$ cat src/rtl/div_hilo_ctrl.sv
// div_hilo_ctrl: multi-cycle controller around a combinational unsigned divider.
// It latches the operands and drives their magnitudes onto the divider's M/Q inputs.
// It then waits a fixed settle window and writes the sign-corrected quotient to LO
// and the sign-corrected remainder to HI.
// Optional feature macro: DIV_SIGNED_EN (signed DIV support). When it is undefined,
// is_signed is ignored and every operation is unsigned.
//
// Handshake: start is sampled only while the FSM is in IDLE (busy low). A start
// seen while busy is dropped, not queued. done is a one-cycle pulse at the end of
// every operation that was not aborted by clear.
module div_hilo_ctrl #(
  parameter int WIDTH         = 32,
  parameter int SETTLE_CYCLES = 4
) (
  input  logic             clock,
  input  logic             clear,
  input  logic             start,
  input  logic             is_signed,
  input  logic [WIDTH-1:0] dividend,
  input  logic [WIDTH-1:0] divisor,
  output logic [WIDTH-1:0] div_M,
  output logic [WIDTH-1:0] div_Q,
  input  logic [WIDTH-1:0] div_quotient,
  input  logic [WIDTH-1:0] div_remainder,
  output logic             busy,
  output logic             done,
  output logic             div_by_zero,
  output logic [WIDTH-1:0] HI,
  output logic [WIDTH-1:0] LO,
  output logic [1:0]       o_dbg_state
);

  localparam int CW = $clog2(SETTLE_CYCLES) + 1;

  typedef enum logic [1:0] {
    S_IDLE   = 2'd0,
    S_SETTLE = 2'd1,
    S_WRITE  = 2'd2
  } state_t;

  state_t           r_state;
  logic [CW-1:0]    r_cnt;
  logic [WIDTH-1:0] r_dividend;
  logic [WIDTH-1:0] r_div_m;
  logic [WIDTH-1:0] r_div_q;
  logic [WIDTH-1:0] r_hi;
  logic [WIDTH-1:0] r_lo;
  logic             r_busy;
  logic             r_done;
  logic             r_dz;

  logic             w_is_zero;
  logic [WIDTH-1:0] w_q_mag;
  logic [WIDTH-1:0] w_m_mag;
  logic [WIDTH-1:0] w_lo_fix;
  logic [WIDTH-1:0] w_hi_fix;

  assign w_is_zero = (divisor == '0);

`ifdef DIV_SIGNED_EN
  // Operand signs are latched at start so the write-back correction uses the
  // signs of the operation in flight, not whatever the register file shows now.
  logic r_sd;
  logic r_sv;
  logic w_sd;
  logic w_sv;

  assign w_sd     = is_signed & dividend[WIDTH-1];
  assign w_sv     = is_signed & divisor[WIDTH-1];
  assign w_q_mag  = w_sd ? (~dividend + 1'b1) : dividend;
  assign w_m_mag  = w_sv ? (~divisor + 1'b1) : divisor;
  // Quotient is negative when exactly one operand is negative; the remainder
  // follows the dividend's sign (truncation toward zero).
  assign w_lo_fix = (r_sd ^ r_sv) ? (~div_quotient + 1'b1) : div_quotient;
  assign w_hi_fix = r_sd ? (~div_remainder + 1'b1) : div_remainder;
`else
  logic w_unused_signed;

  assign w_unused_signed = is_signed;
  assign w_q_mag         = dividend;
  assign w_m_mag         = divisor;
  assign w_lo_fix        = div_quotient;
  assign w_hi_fix        = div_remainder;
`endif

  // Control FSM: IDLE -> SETTLE (count down the multicycle window) -> WRITE -> IDLE.
  // A zero divisor skips SETTLE, because the divider's result is not used.
  always_ff @(posedge clock) begin
    if (clear) begin
      r_state    <= S_IDLE;
      r_cnt      <= '0;
      r_dividend <= '0;
      r_div_m    <= '0;
      r_div_q    <= '0;
      r_hi       <= '0;
      r_lo       <= '0;
      r_busy     <= 1'b0;
      r_done     <= 1'b0;
      r_dz       <= 1'b0;
`ifdef DIV_SIGNED_EN
      r_sd       <= 1'b0;
      r_sv       <= 1'b0;
`endif
    end else begin
      r_done <= 1'b0;
      case (r_state)
        S_IDLE: begin
          if (start) begin
            r_dividend <= dividend;
            r_div_q    <= w_q_mag;
            r_div_m    <= w_m_mag;
`ifdef DIV_SIGNED_EN
            r_sd       <= w_sd;
            r_sv       <= w_sv;
`endif
            r_busy     <= 1'b1;
            r_dz       <= w_is_zero;
            if (w_is_zero) begin
              r_state <= S_WRITE;
            end else begin
              r_state <= S_SETTLE;
              r_cnt   <= CW'(SETTLE_CYCLES - 1);
            end
          end
        end
        S_SETTLE: begin
          if (r_cnt == '0) begin
            r_state <= S_WRITE;
          end else begin
            r_cnt <= r_cnt - 1'b1;
          end
        end
        S_WRITE: begin
          if (r_dz) begin
            r_lo <= '1;
            r_hi <= r_dividend;
          end else begin
            r_lo <= w_lo_fix;
            r_hi <= w_hi_fix;
          end
          r_done  <= 1'b1;
          r_busy  <= 1'b0;
          r_state <= S_IDLE;
        end
        default: r_state <= S_IDLE;
      endcase
    end
  end

  assign div_M       = r_div_m;
  assign div_Q       = r_div_q;
  assign busy        = r_busy;
  assign done        = r_done;
  assign div_by_zero = r_dz;
  assign HI          = r_hi;
  assign LO          = r_lo;
  assign o_dbg_state = r_state;

endmodule
$ cat config.mk
export PLATFORM = ihp-sg13g2
export DESIGN_NAME = div_hilo_ctrl
export DESIGN_NICKNAME = d
export VERILOG_FILES = /design/src/rtl/div_hilo_ctrl.sv
export SDC_FILE = /design/constraint.sdc
export NUM_CORES = 1
export LEC_CHECK = 0
export BUFFER_PORTS_ARGS = -buffer_cell sg13g2_buf_2
export CAP_MARGIN = 20
export CORE_MARGIN = 22
export CORE_UTILIZATION = 53
export DETAILED_ROUTE_END_ITERATION = 16
export PLACE_DENSITY = 0.86
export RECOVER_POWER = 25
export SYNTH_ARGS = -nofsm -noshare
export SYNTH_HDL_FRONTEND = slang
export SYNTH_SLANG_ARGS = --single-unit
$ cat constraint.sdc
create_clock -name clock -period 2.3 [get_ports clock]
set_clock_uncertainty 0.05 [all_clocks]
set_input_delay 0 -clock clock [delete_from_list [all_inputs] [get_ports clock]]
set_output_delay 0 -clock clock [all_outputs]
set_load 0.01 [all_outputs]
==> flow_metrics.tcl, run 1 <==
set metrics [dict create \
    drive_gt1_share_pct 20.8 \
    reg2reg_slack_ns 0.48 \
    synthFlopType "dfrbpq_1" \
    grt_start_max_net_pins 17 \
    final_antenna_net_count 0 \
    timing.fmax_mhz 549 \
    globalRoute.totalOverflow 0 \
    power_per_cell_area_nw_per_um2 395 \
    placeable_core_region_um2 20000 \
    critPathCaptureType "flop" \
    fp.dieH_um 187 \
    post-synth-top-count-cell "nand2_1" \
    grt_use_total_pct 15.4 \
    clock_tree_from_tritoncts "built" \
    synth_cell_type_count 26 \
    transition_time_at_the_pin_with_the_least_slew_margin_ns 0.467 \
    hold_start "dividend[17]" \
    tap_cells 0 \
    ioPinCount 265 \
    grt_first_pass_wirelength_um 59200 \
    drt_drc_violations_left 0 \
    yosys_warnings 1 \
    place_hpwl_um 23200 \
    hp_class "in -> reg" \
    clkLatencyLatePin_ns 0.36 \
    max-cap-violations 0 \
    htreeDepth 5 \
    cell_at_the_root_of_the_clock_tree "buf_8" \
    finish.net_count 1336 \
    detail_route.wl_per_cell_um 33.9 \
    worst_case_reg_to_reg_path_depth 6 \
    setup_viol_count_final 0 \
    fin_crit_ns 1.82 \
    dr.pass1.iters 5 \
    floorplan.die_area_um2 35100 \
    yosys_register_bits 136 \
    ir_worst_vdd_v 0.00983 \
    floorplan.rows 37 \
    cts-buffers-inserted 49 \
    layout.cells.non_filler 1210 \
    antenna_found_initial 0 \
    static-leakage-power_nw 316 \
    initial_utilization_pct 54.4 \
    detailroute.via_count 7257 \
    vias_per_cell 6.00 \
    port-buffer-count 263 \
    timing_worst_setup_path_type "reg -> reg" \
    synth.top_cells.by_count "nand2_1, dfrbpq_1, a21oi_1" \
    num_antenna_cells 0 \
    post_synth_inst_count 606 \
    violations_in_the_final_reports "fanout limit" \
    syn_area_per_cell_um2 17.9 \
    reg2reg_to "LO[23]" \
    finalInstanceArea_um2 17900 \
    drt_first_iter_violations 765 \
    rr_startpoint "o_dbg_state[1]" \
    mappedNetlistArea_um2 10900 \
    numPlacedInstances 1019 \
    flow.area_growth_from_synthesis_pct 64.5 \
    cp.required_ns 2.49 \
    dominant_cell_type_by_area_after_synthesis "dfrbpq_1" \
    worst_slew_margin_rel_pct 81.4 \
    timing.critical_path.fanout_max 7 \
    placed_cell_area_um2 14300 \
    ctsLongestPathBuffers 3 \
    post_cts_resize_count 0 \
    first_global_vias 7020 \
    yosys.area.top_type_share_pct 61.3 \
    netlist_top_cells_area "dfrbpq_1, nand2_1, a21oi_1" \
    fanout_violations 1 \
    clk_pin_slew_ns 0.03 \
    worstHoldPathCells 4 \
    final.period_utilization_pct 79.2 \
    clock_sinks 136 \
    floorplan.die.width_um 187 \
    globalplace.congestion 0.606 \
    grt_setup_unrepaired "false" \
    critPathArrivalTime_ns 2.01 \
    design_power_total_mw 7.07 \
    finalHoldViolCount 0 \
    accumulated_negative_setup_slack_ns 0 \
    worst_hold_slack_ns 0.146 \
    post-cts-setup-buffers 0 \
    status "finished, violations left" \
    hold-path-endpoint "div_Q[17]" \
    critical_path.startpoint_type "flop" \
    total_wirelength_of_the_detailed_routed_design_um 41000 \
    final-max-slew-violation-count 0 \
    seq_area_frac_synth_pct 61.3 \
]
how the worst max path moves through the flow:
| stage | startpoint | cells past startpoint | end |
|---|---|---|---|
| floorplan | o_dbg_state[0] | 6 | div_by_zero |
| global placement | o_dbg_state[0] | 6 | HI[7] |
| detailed placement | o_dbg_state[1] | 6 | HI[8] |
| CTS | o_dbg_state[1] | 6 | LO[23] |
| global route | o_dbg_state[1] | 6 | LO[23] |
| finish | o_dbg_state[1] | 6 | LO[23] |
report_power, final:
| part | internal (mW) | total [mW] | switching (mW) |
|---|---|---|---|
| Combinational | 0.304 | 0.632 | 0.328 |
| Clock | 2.07 | 3.02 | 0.948 |
| Sequential | 3.36 | 3.42 | 0.0597 |
kinds of logic (layout without fill, tap and decap cells):
group | after synthesis | in the layout | share of synthesized area [%]
and+or+nand+nor | 223 | 223 | 16.0
muxes | 32 | 32 | 5.34
other | 1 | 136 | 0.0667
buffers and inverters | 77 | 546 | 5.22
DFF | 136 | 136 | 61.3
xor gates and xnor gates | 1 | 1 | 0.133
AOI/OAI and AO/OA | 136 | 136 | 12.0
worst max-delay path, stage by stage, from the launching register on:
cell and delay, ns:
dfrbpq_1 0.24, nand2b_1 0.10, nor2_1 0.38, o21ai_1 0.11, dlygate4sd3_1 0.41, nand2_1 0.04
dlygate4sd3_1 0.36
flip-flops by register name, indices dropped and copies added, names as in the netlist:
signal and count:
r_cnt 3, div_M 32, div_by_zero 1, busy 1
HI 32, o_dbg_state 2, div_Q 32, LO 32
done 1
through the flow:
stage               util (%)  setup slack, ns
global route            89.5            0.377
detailed placement      71.4            0.771
finish                  89.5            0.479
CTS                     90.1            0.498
global placement        71.4            0.827
floorplan                  -             1.27
placed cells by master, fill, tap and decap left out, types with 5 or more instances in the layout:
cell	count
buf_2	196
nand2_1	194
dfrbpq_1	136
tiehi	136
dlygate4sd3_1	134
buf_1	126
a21oi_1	66
inv_1	41
o21ai_1	35
buf_8	33
mux2_1	32
a22oi_1	32
buf_16	16
nor4_1	5
per-layer routing:
metal | part of all wire [%] | wire length (µm) | track usage [%]
Metal2 | 52 | 21300 | 42.5
Metal3 | 37 | 15000 | 19.5
Metal4 | 12 | 4730 | 2.68
Metal5 | 0.015 | 6 | 0
area by class of cell:
type / count / area (µm²)
inverter: 33 / 180
timing repair buffer: 456 / 4880
tie: 136 / 987
clock buffer: 49 / 1500
clock inverter: 8 / 43.5
multi-input combinational: 392 / 3640
sequential: 136 / 6660
fill: 576 / 2110
repair_timing:
item | 4_1_cts | 5_1_grt
endpoints found under the hold margin | 135 | 0
hold buffers | 134 | 0
setup endpoints to repair | 0 | 0
Power figures use the tool's default switching activity.
==> run 2, diff against run 1 <==
Settings changed: ABC_AREA from default to 1, CORE_UTILIZATION 53 to 50, PLACE_DENSITY 0.86 to 0.81.
Clock period 2.3 ns to 1.8 ns, I/O delays scaled along.
==> flow_metrics.tcl, run 2 <==
set metrics [dict create \
    status "finished, violations left" \
    violations_in_the_final_reports "fanout limit" \
    tap_cells 0 \
    grt_start_max_net_pins 17 \
    number_of_filler_cells_placed_in_the_layout 781 \
    num_antenna_cells 0 \
    hp_class "in -> reg" \
    clkLatencyLatePin_ns 0.36 \
    critical-path-max-stage-delay_ns 0.37 \
    cp.buffers_inverters 2 \
    ir_worst_vdd_v 0.0530 \
    port-buffer-count 263 \
    grt_first_pass_wirelength_um 58100 \
    synth_compound_area_share_pct 20.9 \
    cell_at_the_root_of_the_clock_tree "buf_8" \
    simple_gate_share_of_the_synthesized_area_pct 8.43 \
    post-synth-top-count-cell "o21ai_1" \
    final.period_utilization_pct 83.0 \
    placeable_core_region_um2 22300 \
    place_hpwl_um 24200 \
    htreeDepth 5 \
    fp.dieH_um 195 \
    detail_route.wl_per_cell_um 30.2 \
    ctsLongestPathBuffers 3 \
    metal3RoutedLength_um 15100 \
    drive_gt1_share_pct 21.3 \
    floorplan.die.width_um 195 \
    syn_area_per_cell_um2 16.4 \
    crit_path_cell_trace "nor2_2 > nand2_1 > buf_1 > nor2_1 > dlygate4sd3_1 > nor2b_1" \
    timing_worst_setup_path_type "reg -> reg" \
    initial_utilization_pct 51.4 \
    grt_setup_unrepaired "false" \
    netlist_top_cells_area "dfrbpq_1, o21ai_1, inv_1" \
    crit_family "buffers and inverters" \
    ioPinCount 265 \
    final-max-slew-violation-count 0 \
    flow.area_growth_from_synthesis_pct 60.1 \
    final_antenna_net_count 0 \
    finalInstanceArea_um2 18300 \
    synth.top_cells.by_count "o21ai_1, dfrbpq_1, inv_1" \
    post_synth_mux_area_share_pct 0 \
    grt_use_total_pct 13.8 \
    placed_cell_area_um2 14700 \
    cts-buffers-inserted 49 \
    fanout_violations 1 \
    accumulated_negative_setup_slack_ns 0 \
    critPathCaptureType "flop" \
    seq_area_frac_synth_pct 58.2 \
    worst_slew_margin_rel_pct 87.5 \
    globalRoute.totalOverflow 0 \
    mostFrequentLayoutCell "buf_2" \
    layout.core_utilization_pct 82.3 \
    metal4_length_um 3950 \
    drt_first_iter_violations 803 \
    yosys.area.top_type_share_pct 58.2 \
    cp.required_ns 2.00 \
    max-cap-violations 0 \
    setup_viol_count_final 0 \
    timing.fmax_mhz 669 \
    detailroute.via_count 7565 \
    finalHoldViolCount 0 \
    antenna_found_initial 0 \
    synthFlopType "dfrbpq_1" \
    globalplace.congestion 0.605 \
    yosys_register_bits 136 \
    post_synth_inst_count 700 \
    main_combinational_cell_family_by_area_after_synthesis "compound AO/OA/AOI/OAI gates" \
    clock_sinks 136 \
    clk_pin_slew_ns 0.03 \
    crit_path_top_delay_cell "dlygate4sd3_1" \
    power_per_cell_area_nw_per_um2 506 \
    clock_tree_from_tritoncts "built" \
    timing.critical_path.fanout_max 8 \
    drt_drc_violations_left 0 \
    dr.pass1.iters 5 \
    fin_crit_ns 1.49 \
    vias_per_cell 5.73 \
    final_cell_mix "buf_2, o21ai_1, buf_1" \
    total_wirelength_of_the_detailed_routed_design_um 39800 \
    finish.net_count 1446 \
    post_cts_resize_count 0 \
    synth_cell_type_count 20 \
    yosys.area_share.xor_xnor_pct 0.253 \
    mappedNetlistArea_um2 11500 \
    static-leakage-power_nw 430 \
    dominant_cell_type_by_area_after_synthesis "dfrbpq_1" \
    floorplan.rows 39 \
    wirelength_metal2_um 20800 \
    critPathArrivalTime_ns 1.69 \
    transition_time_at_the_pin_with_the_least_slew_margin_ns 0.313 \
    first_global_vias 7189 \
    critical_path.startpoint_type "flop" \
    yosys_warnings 1 \
    floorplan.die_area_um2 38200 \
]
run 2: logic make-up after synthesis:
logic type,count (synthesis)
AO/OA/AOI/OAI,264
buffers and inverters,181
flip-flops,136
AND/OR/NAND/NOR,116
XOR/XNOR,2
other,1
run 2: routing by layer:
layer / part of all wire, % / up-vias / track usage (%)
Metal5: 0.0025 / - / 0
Metal4: 9.9 / 2 / 1.76
Metal3: 38 / 531 / 18.2
Metal2: 52 / 3582 / 38.0
Metal1: - / 3450 / -
run 2: tightest hold or removal path, stage by stage:
cell	delay, ns
dlygate4sd3_1	0.35
buf_2	0.11
nor2_1	0.05
run 2: area by class of cell:
type / instances / area, µm² / share of cell area, %
sequential: 136 / 6660 / 36.3
clock buffer: 49 / 1500 / 8.20
timing repair buffer: 474 / 5000 / 27.3
multi-input combinational: 382 / 3390 / 18.5
clock inverter: 8 / 43.5 / 0.237
tie: 136 / 987 / 5.38
inverter: 135 / 746 / 4.07
run 2: metrics by stage:
step           total power, mW  hold slack (ns)  setup slack, ns  cells
4_1_cts                   9.20            0.112           0.0140   1320
6_report                  9.29            0.130            0.306   1320
2_1_floorplan             4.91          0.00585            0.906    835
3_3_place_gp              5.24            0.111            0.521   1127
5_1_grt                   9.56            0.114            0.199   1320
3_5_place_dp              5.27            0.122            0.367   1128
run 2: worst paths after layout:
path	startpoint	end	slack (ns)	depth (start not counted)
max	o_dbg_state[1]	div_by_zero	0.31	6
min	clear	o_dbg_state[0]	0.13	3
max reg2reg	o_dbg_state[1]	div_by_zero	0.31	6
min reg2reg	busy	busy	0.23	2
run 2: report_power, final:
part | switching [mW] | internal (mW) | total [mW]
clock | 1.16 | 2.64 | 3.81
sequential | 0.0837 | 4.38 | 4.46
combinational | 0.574 | 0.449 | 1.02
total | 1.82 | 7.47 | 9.29
run 2: what timing repair did:
item                       4_1_cts  5_1_grt
hold buffers                   135        0
setup buffers                    0        2
setup endpoints to repair        0        1
hold endpoints to repair       132        0
==> run 3, diff against run 2 <==
Clock period 1.8 ns to 1.4 ns, I/O delays scaled along.
==> flow_metrics.tcl, run 3 (synthesis gave the netlist of run 2 again) <==
set metrics [dict create \
    status "finished, violations left" \
    violations_in_the_final_reports "fanout limit" \
    detailroute.via_count 7485 \
    finish.net_count 1444 \
    num_antenna_cells 0 \
    clk_pin_slew_ns 0.03 \
    fin_crit_ns 1.31 \
    post_cts_resize_count 0 \
    port-buffer-count 263 \
    placed_cell_area_um2 14800 \
    finalInstanceArea_um2 18400 \
    critical_path.startpoint_type "flop" \
    metal3RoutedLength_um 14900 \
    ioPinCount 265 \
    drt_first_iter_violations 858 \
    final-max-slew-violation-count 0 \
    timing.critical_path.fanout_max 8 \
    cp.required_ns 1.54 \
    max-cap-violations 0 \
    power_per_cell_area_nw_per_um2 653 \
    critPathArrivalTime_ns 1.45 \
    clkLatencyLatePin_ns 0.37 \
    globalRoute.totalOverflow 0 \
    transition_time_at_the_pin_with_the_least_slew_margin_ns 0.231 \
    fp.dieH_um 195 \
    total_wirelength_of_the_detailed_routed_design_um 40800 \
    clock_tree_from_tritoncts "built" \
    critPathCaptureType "flop" \
    cell_at_the_root_of_the_clock_tree "buf_8" \
    fanout_violations 1 \
    initial_utilization_pct 51.4 \
    floorplan.die_area_um2 38200 \
    reg2reg_slack_ns 0.09 \
    vias_per_cell 5.68 \
    finalHoldViolCount 0 \
    first_global_vias 7206 \
    drive_gt1_share_pct 22.7 \
    cts-buffers-inserted 49 \
    ctsLongestPathBuffers 3 \
    clock_sinks 136 \
    layout.area.seq_um2 6660 \
    floorplan.die.width_um 195 \
    final.period_utilization_pct 93.3 \
    metal4_length_um 4540 \
    grt_first_pass_wirelength_um 59200 \
    htreeDepth 5 \
    static-leakage-power_nw 428 \
    timing.fmax_mhz 766 \
    accumulated_negative_setup_slack_ns 0 \
    final_antenna_net_count 0 \
    grt_use_total_pct 14.1 \
    dr.pass1.iters 5 \
    wirelength_metal2_um 21300 \
    tap_cells 0 \
    detail_route.wl_per_cell_um 30.9 \
    mostFrequentLayoutCell "buf_2" \
    hp_class "in -> reg" \
    floorplan.rows 39 \
    grt_start_max_net_pins 17 \
    antenna_found_initial 0 \
    setup_viol_count_final 0 \
    number_of_filler_cells_placed_in_the_layout 778 \
    worst_slew_margin_rel_pct 90.8 \
    globalplace.congestion 0.612 \
    grt_setup_unrepaired "false" \
    ir_worst_vdd_v 0.0138 \
    multi_input_comb_area_um2 3390 \
    flow.area_growth_from_synthesis_pct 60.6 \
    place_hpwl_um 23400 \
    placeable_core_region_um2 22300 \
    drt_drc_violations_left 0 \
    final_cell_mix "buf_2, o21ai_1, inv_1" \
    timing_worst_setup_path_type "reg -> reg" \
]
[run 3: cell count changes in the layout (fill, tap and decap cells not counted)]
cell,before,now
dlygate4sd3_1,133,132
buf_8,33,34
buf_4,0,5
buf_2,197,209
buf_1,144,125
[run 3: repair_timing]
item                                    CTS  global route
endpoints found under the setup margin    0             2
endpoints found under the hold margin   135             0
setup buffers                             0             3
hold buffers                            132             0
[run 3: path summary, 6_finish.rpt]
path                                        to           start  depth (start not counted)
worst min register to register       div_M[25]       div_M[25]                          2
worst max register to register          LO[12]  o_dbg_state[1]                          6
worst max-delay path                    LO[12]  o_dbg_state[1]                          6
worst min-delay path            o_dbg_state[0]           clear                          3
[run 3: critical path: stages, from the launching register on]
cell and delay, ns:
dfrbpq_1 0.24, nand2_1 0.11, nor2_2 0.15, buf_2 0.16, buf_1 0.20, o21ai_1 0.10, o21ai_1 0.12
[run 3: area by class of cell]
cell class,count,area share (%)
Sequential cell,136,36.2
Timing Repair Buffer,472,27.5
Multi-Input combinational cell,382,18.4
Clock buffer,49,8.18
Tie cell,136,5.37
Inverter,135,4.05
Clock inverter,8,0.237
[run 3: layer usage]
layer / vias to the layer above / part of all wire [%] / global-route usage [%]
Metal1: 3448 / - / -
Metal2: 3518 / 52 / 38.8
Metal3: 509 / 37 / 18.0
Metal4: 10 / 11 / 2.63
Metal5: - / 0.12 / 0
[run 3: report_power, final]
part	total [mW]	switching [mW]	internal, mW
Clock	4.94	1.54	3.40
Sequential	5.74	0.111	5.63
Combinational	1.34	0.746	0.590
[run 3: stage by stage]
stage | cells | power (mW) | hold WS, ns | util, % | setup slack, ns
6_report | 1318 | 12.0 | 0.134 | 82.5 | 0.0943
5_1_grt | 1318 | 12.3 | 0.120 | 82.5 | 0.0322
4_1_cts | 1315 | 11.8 | 0.118 | 83.0 | 0.160
3_5_place_dp | 1126 | 6.79 | 0.120 | 66.3 | 0.185
3_3_place_gp | 1126 | 6.76 | 0.112 | 66.3 | 0.234
2_1_floorplan | 835 | 6.31 | 0.00585 | - | 0.506
